--- src/rtl/mem_bus_arbiter.sv ---
// Two-master arbiter/sequencer for the unified memory map.
// Master 0 is the CPU and master 1 is the DMA/loader. The winner's request is latched
// and driven onto the single memory port. The block waits out the one-cycle sync-read
// latency, then returns registered read data and a one-cycle ack.
// Optional build macro: MEM_ARB_ROM_WP_EN. When defined, a write below ROM_TOP is not
// sent to memory; the owner gets its ack with the err flag set.
module mem_bus_arbiter #(
    parameter int unsigned       ADDR_W   = 8,
    parameter int unsigned       DATA_W   = 8,
    parameter int unsigned       ARB_MODE = 0,
    parameter logic [ADDR_W-1:0] ROM_TOP  = 8'h80
) (
    input  logic              clk,
    input  logic              reset,
    input  logic              m0_req,
    input  logic              m0_we,
    input  logic [ADDR_W-1:0] m0_addr,
    input  logic [DATA_W-1:0] m0_wdata,
    output logic              m0_ack,
    output logic [DATA_W-1:0] m0_rdata,
    output logic              m0_err,
    input  logic              m1_req,
    input  logic              m1_we,
    input  logic [ADDR_W-1:0] m1_addr,
    input  logic [DATA_W-1:0] m1_wdata,
    output logic              m1_ack,
    output logic [DATA_W-1:0] m1_rdata,
    output logic              m1_err,
    output logic [ADDR_W-1:0] mem_address,
    output logic              mem_write,
    output logic [DATA_W-1:0] mem_data_in,
    input  logic [DATA_W-1:0] mem_data_out,
    output logic              busy,
    output logic              grant_id
);

`ifdef MEM_ARB_ROM_WP_EN
    localparam bit WpEn = 1'b1;
`else
    localparam bit WpEn = 1'b0;
`endif

    typedef enum logic [1:0] {StIdle, StIssue, StRdWait, StDone} state_e;

    state_e            state_q, state_d;
    logic              owner_q, owner_d;
    logic              we_q, we_d;
    logic              wp_q, wp_d;
    logic              last_grant_q, last_grant_d;
    logic [ADDR_W-1:0] addr_q, addr_d;
    logic [DATA_W-1:0] wdata_q, wdata_d;
    logic              mem_write_q, mem_write_d;
    logic              busy_q, busy_d;
    logic              m0_ack_q, m0_ack_d, m1_ack_q, m1_ack_d;
    logic              m0_err_q, m0_err_d, m1_err_q, m1_err_d;
    logic [DATA_W-1:0] m0_rdata_q, m0_rdata_d, m1_rdata_q, m1_rdata_d;

    logic              win;
    logic              sel_we;
    logic [ADDR_W-1:0] sel_addr;
    logic [DATA_W-1:0] sel_wdata;
    logic              sel_wp;

    // Winner selection and the winner's request fields
    always_comb begin
        win = 1'b0;
        if (m0_req && m1_req) begin
            win = (ARB_MODE == 1) ? 1'b0 : ~last_grant_q;
        end else if (m1_req) begin
            win = 1'b1;
        end
        sel_we    = win ? m1_we    : m0_we;
        sel_addr  = win ? m1_addr  : m0_addr;
        sel_wdata = win ? m1_wdata : m0_wdata;
        sel_wp    = WpEn && sel_we && (sel_addr < ROM_TOP);
    end

    // Next-state and registered-output logic
    always_comb begin
        state_d      = state_q;
        owner_d      = owner_q;
        we_d         = we_q;
        wp_d         = wp_q;
        last_grant_d = last_grant_q;
        addr_d       = addr_q;
        wdata_d      = wdata_q;
        mem_write_d  = 1'b0;
        m0_ack_d     = 1'b0;
        m1_ack_d     = 1'b0;
        m0_err_d     = m0_err_q;
        m1_err_d     = m1_err_q;
        m0_rdata_d   = m0_rdata_q;
        m1_rdata_d   = m1_rdata_q;

        case (state_q)
            StIdle: begin
                if (m0_req || m1_req) begin
                    owner_d     = win;
                    we_d        = sel_we;
                    wp_d        = sel_wp;
                    addr_d      = sel_addr;
                    wdata_d     = sel_wdata;
                    // Write strobe is high only while in ISSUE; a protected write never strobes
                    mem_write_d = sel_we && !sel_wp;
                    state_d     = StIssue;
                end
            end
            StIssue: begin
                if (we_q) begin
                    m0_ack_d = ~owner_q;
                    m1_ack_d = owner_q;
                    if (owner_q) m1_err_d = wp_q;
                    else         m0_err_d = wp_q;
                    state_d = StDone;
                end else begin
                    state_d = StRdWait;
                end
            end
            StRdWait: begin
                // Memory data for the address presented in ISSUE is valid now
                if (owner_q) begin
                    m1_rdata_d = mem_data_out;
                    m1_err_d   = 1'b0;
                end else begin
                    m0_rdata_d = mem_data_out;
                    m0_err_d   = 1'b0;
                end
                m0_ack_d = ~owner_q;
                m1_ack_d = owner_q;
                state_d  = StDone;
            end
            StDone: begin
                last_grant_d = owner_q;
                state_d      = StIdle;
            end
            default: state_d = StIdle;
        endcase

        busy_d = (state_d != StIdle);
    end

    // State and output registers; reset aborts any transaction without an ack
    always_ff @(posedge clk) begin
        if (reset) begin
            state_q      <= StIdle;
            owner_q      <= 1'b0;
            we_q         <= 1'b0;
            wp_q         <= 1'b0;
            last_grant_q <= 1'b1;
            addr_q       <= '0;
            wdata_q      <= '0;
            mem_write_q  <= 1'b0;
            busy_q       <= 1'b0;
            m0_ack_q     <= 1'b0;
            m1_ack_q     <= 1'b0;
            m0_err_q     <= 1'b0;
            m1_err_q     <= 1'b0;
            m0_rdata_q   <= '0;
            m1_rdata_q   <= '0;
        end else begin
            state_q      <= state_d;
            owner_q      <= owner_d;
            we_q         <= we_d;
            wp_q         <= wp_d;
            last_grant_q <= last_grant_d;
            addr_q       <= addr_d;
            wdata_q      <= wdata_d;
            mem_write_q  <= mem_write_d;
            busy_q       <= busy_d;
            m0_ack_q     <= m0_ack_d;
            m1_ack_q     <= m1_ack_d;
            m0_err_q     <= m0_err_d;
            m1_err_q     <= m1_err_d;
            m0_rdata_q   <= m0_rdata_d;
            m1_rdata_q   <= m1_rdata_d;
        end
    end

    assign mem_address = addr_q;
    assign mem_write   = mem_write_q;
    assign mem_data_in = wdata_q;
    assign busy        = busy_q;
    assign grant_id    = owner_q;
    assign m0_ack      = m0_ack_q;
    assign m1_ack      = m1_ack_q;
    assign m0_err      = m0_err_q;
    assign m1_err      = m1_err_q;
    assign m0_rdata    = m0_rdata_q;
    assign m1_rdata    = m1_rdata_q;

endmodule

--- config.mk ---
export PLATFORM = asap7
export DESIGN_NAME = mem_bus_arbiter
export DESIGN_NICKNAME = d
export VERILOG_FILES = /design/src/rtl/mem_bus_arbiter.sv
export SDC_FILE = /design/constraint.sdc
export NUM_CORES = 1
export LEC_CHECK = 0
export ABC_AREA = 1
export BUFFER_PORTS_ARGS = -buffer_cell BUFx2_ASAP7_75t_R
export CORE_AREA = 1.5 1.5 8.8 10.4
export CORNER = WC
export CTS_CLUSTER_SIZE = 30
export DETAILED_ROUTE_END_ITERATION = 8
export DIE_AREA = 0 0 10.3 11.9
export HOLD_SLACK_MARGIN = 2.0
export PLACE_DENSITY_LB_ADDON = 0.05
export SETUP_SLACK_MARGIN = 10.0
export SLEW_MARGIN = 20
export SYNTH_ARGS = -nofsm -noshare
export SYNTH_HDL_FRONTEND = slang
export SYNTH_SLANG_ARGS = --single-unit
--- constraint.sdc ---
# times in ps, capacitances in fF
create_clock -name clk -period 460 [get_ports clk]
set_input_delay 46 -clock clk [delete_from_list [all_inputs] [get_ports clk]]
set_output_delay 46 -clock clk [all_outputs]
set_load 2 [all_outputs]
==> flow_summary.toml <==
[routing]
vias = 2230
vias_per_cell = 5.09
antenna_left = 0
wl_per_cell_um = 1.34
drt_pass1_iterations = 2
drt-initial-drc-count = 19
drcViolationCount = 0
finalWirelength_um = 589

[sta]
tns_ps = 0
worst_pin_slew_ps = 154
fmax_mhz = 2670
skew_ps = 6.92
finalHoldViolCount = 0
period_share = 0.815
slew_headroom = 0.519
slew_violations = 0
whs_ps = 12.3
setup_viol = 0
fin_crit_ps = 375
rsz0062_at_grt = "false"

[global_routing]
grt_max_degree = 28
grt_pass1_wl_um = 994
grt_overflow_total = 0
grtUsageTotal = 0.0619
grt_pass1_vias = 2289

[cts]
max-clock-path-buffers = 2
cts_resized = 0
cts_tree = "done"
cts_buffers = 5
path_clk_slew_ps = 54
clock_sinks = 41
cts-root-buf = "BUFx2"
cts-htree-levels = 2
clock_latency_ps = 78

[critical_path]
crit_path_max_fanout = 12
cpPeakStageDelay_ps = 150
worstSetupPathType = "reg2out"
slowest_stage = "DFFHQNx1"
critPathCaptureType = "primary output"
critPathLaunchType = "register"
critPathRequiredTime_ps = 414
path_cells = "INVx2 > BUFx2"
reg2regPathDepth = 5
cp.arrival_ps = 329

[floorplanning]
top_level_ports = 85
die_area_sq_um = 123
start_util = 0.498
rows = 32
die_h_um = 11.9
fp.dieW_um = 10.3
core_region_area_sq_um = 62.5

[power]
leakagePower_uw = 0.472
p_total_uw = 282
vdd_ir_drop_max_mv = 1.75
p_per_area_nw_per_um2 = 7010

[synthesis]
ys_ff_latch = 41
synthCells = 269
synth_cell_types = 21
syn_avg_cell_area_sq_um = 0.116
synth_warnings = 1
syn_area_sq_um = 31.1
ys_seq_area_frac = 0.384

[placed_design]
numPortBuffers = 82
place_inst = 409
gp_congestion = 0.495
dp_hpwl_um = 477

[worst_hold_path]
hold_depth = 2
hp-class = "in2reg"

[finish]
final_common_cell = "BUFx2"
multi_input_area_sq_um = 14.8
fin_nets = 421
area.growth.synth_to_final_pct = 29.3
diodes = 0
drive_gt1_frac = 0.326
num-fill-cells = 395
final_cells = 438
mostFrequentLayoutCells = "BUFx2, INVx1, NAND2x1"
regArea_sq_um = 12.0

[run]
maxCapViolations = 0

[run_status]
outcome = "finished, final reports clean"
[worst max-delay path, delay by kind of cell, from the launching register on]
kind	cells	cell delay, ps
buffers and inverters	2	101
flip-flops	1	150
[synthesized netlist by cell type, drive strengths merged]
library cell  count  share of area
AND2              1         0.0028
AND3              2         0.0056
AO21             10          0.028
AOI21            19          0.071
BUF              11          0.044
DFFHQN           41           0.38
INV              66          0.094
NAND2            66           0.19
NAND3             1         0.0052
NOR2             22          0.064
NOR3              1         0.0052
OAI21            27           0.10
OR3               1         0.0028
TIELO             1         0.0014
[registers in the layout (all words and copies together), names as in the netlist]
| name | flops |
|---|---|
| m0_rdata | 8 |
| busy | 1 |
| last_grant_q | 1 |
| mem_address | 8 |
| m1_rdata | 8 |
| m1_ack | 1 |
| mem_data_in | 8 |
| m0_ack | 1 |
| grant_id | 1 |
| mem_write | 1 |
| state_q | 2 |
| we_q | 1 |
[final timing paths]
| check | startpoint | end | slack [ps] |
|---|---|---|---|
| setup / recovery | grant_id | grant_id | 85 |
| hold / removal | reset | m0_rdata[7] | 12 |
| setup reg to reg | state_q[0] | m1_rdata[4] | 91 |
| hold reg to reg | m1_rdata[2] | m1_rdata[2] | 77 |
[per-layer routing]
layer	part of all wire	vias to the layer above	wire length, um	GRT usage
M7	0	-	0	0
M6	0	0	0	0
M5	0.070	0	41	0.0255
M4	0.10	45	61	0.0361
M3	0.46	107	269	0.126
M2	0.37	1081	216	0.116
M1	-	997	-	-
[logic make-up (layout without fill, tap and decap cells)]
logic type,Yosys count,after routing,share of synthesized area
DFF,41,41,0.384
AOI/OAI and AO/OA,56,56,0.200
buffers and inverters,77,181,0.138
and+or+nand+nor,94,94,0.276
other,1,2,0.00141
[power by group]
part / internal, uW / total, uW / switching, uW
Sequential: 117 / 127 / 9.91
Combinational: 44.9 / 115 / 69.4
Clock: 15.9 / 40.6 / 24.7
[area by class of cell]
type | instances | area share
multi-input combinational | 150 | 0.369
sequential | 41 | 0.297
clock buffer | 6 | 0.0141
tap | 64 | 0.0464
timing repair buffer | 109 | 0.199
inverter | 66 | 0.0724
tie | 2 | 0.00217
[what timing repair did]
item,CTS,global route
setup buffers,0,0
hold buffers,23,0
setup endpoints to repair,0,0
endpoints found under the hold margin,31,0
[through the flow]
| step | setup WS, ps | area, sq um | util |
|---|---|---|---|
| 2_1_floorplan | 114 | 31.2 | - |
| 3_3_place_gp | 100 | 38.0 | 0.608 |
| 3_5_place_dp | 97.1 | 38.0 | 0.608 |
| 4_1_cts | 79.5 | 40.3 | 0.644 |
| 5_1_grt | 64.1 | 40.3 | 0.644 |
| 6_report | 85.1 | 40.3 | 0.644 |
Note: power is estimated with default switching activity, not from simulation.
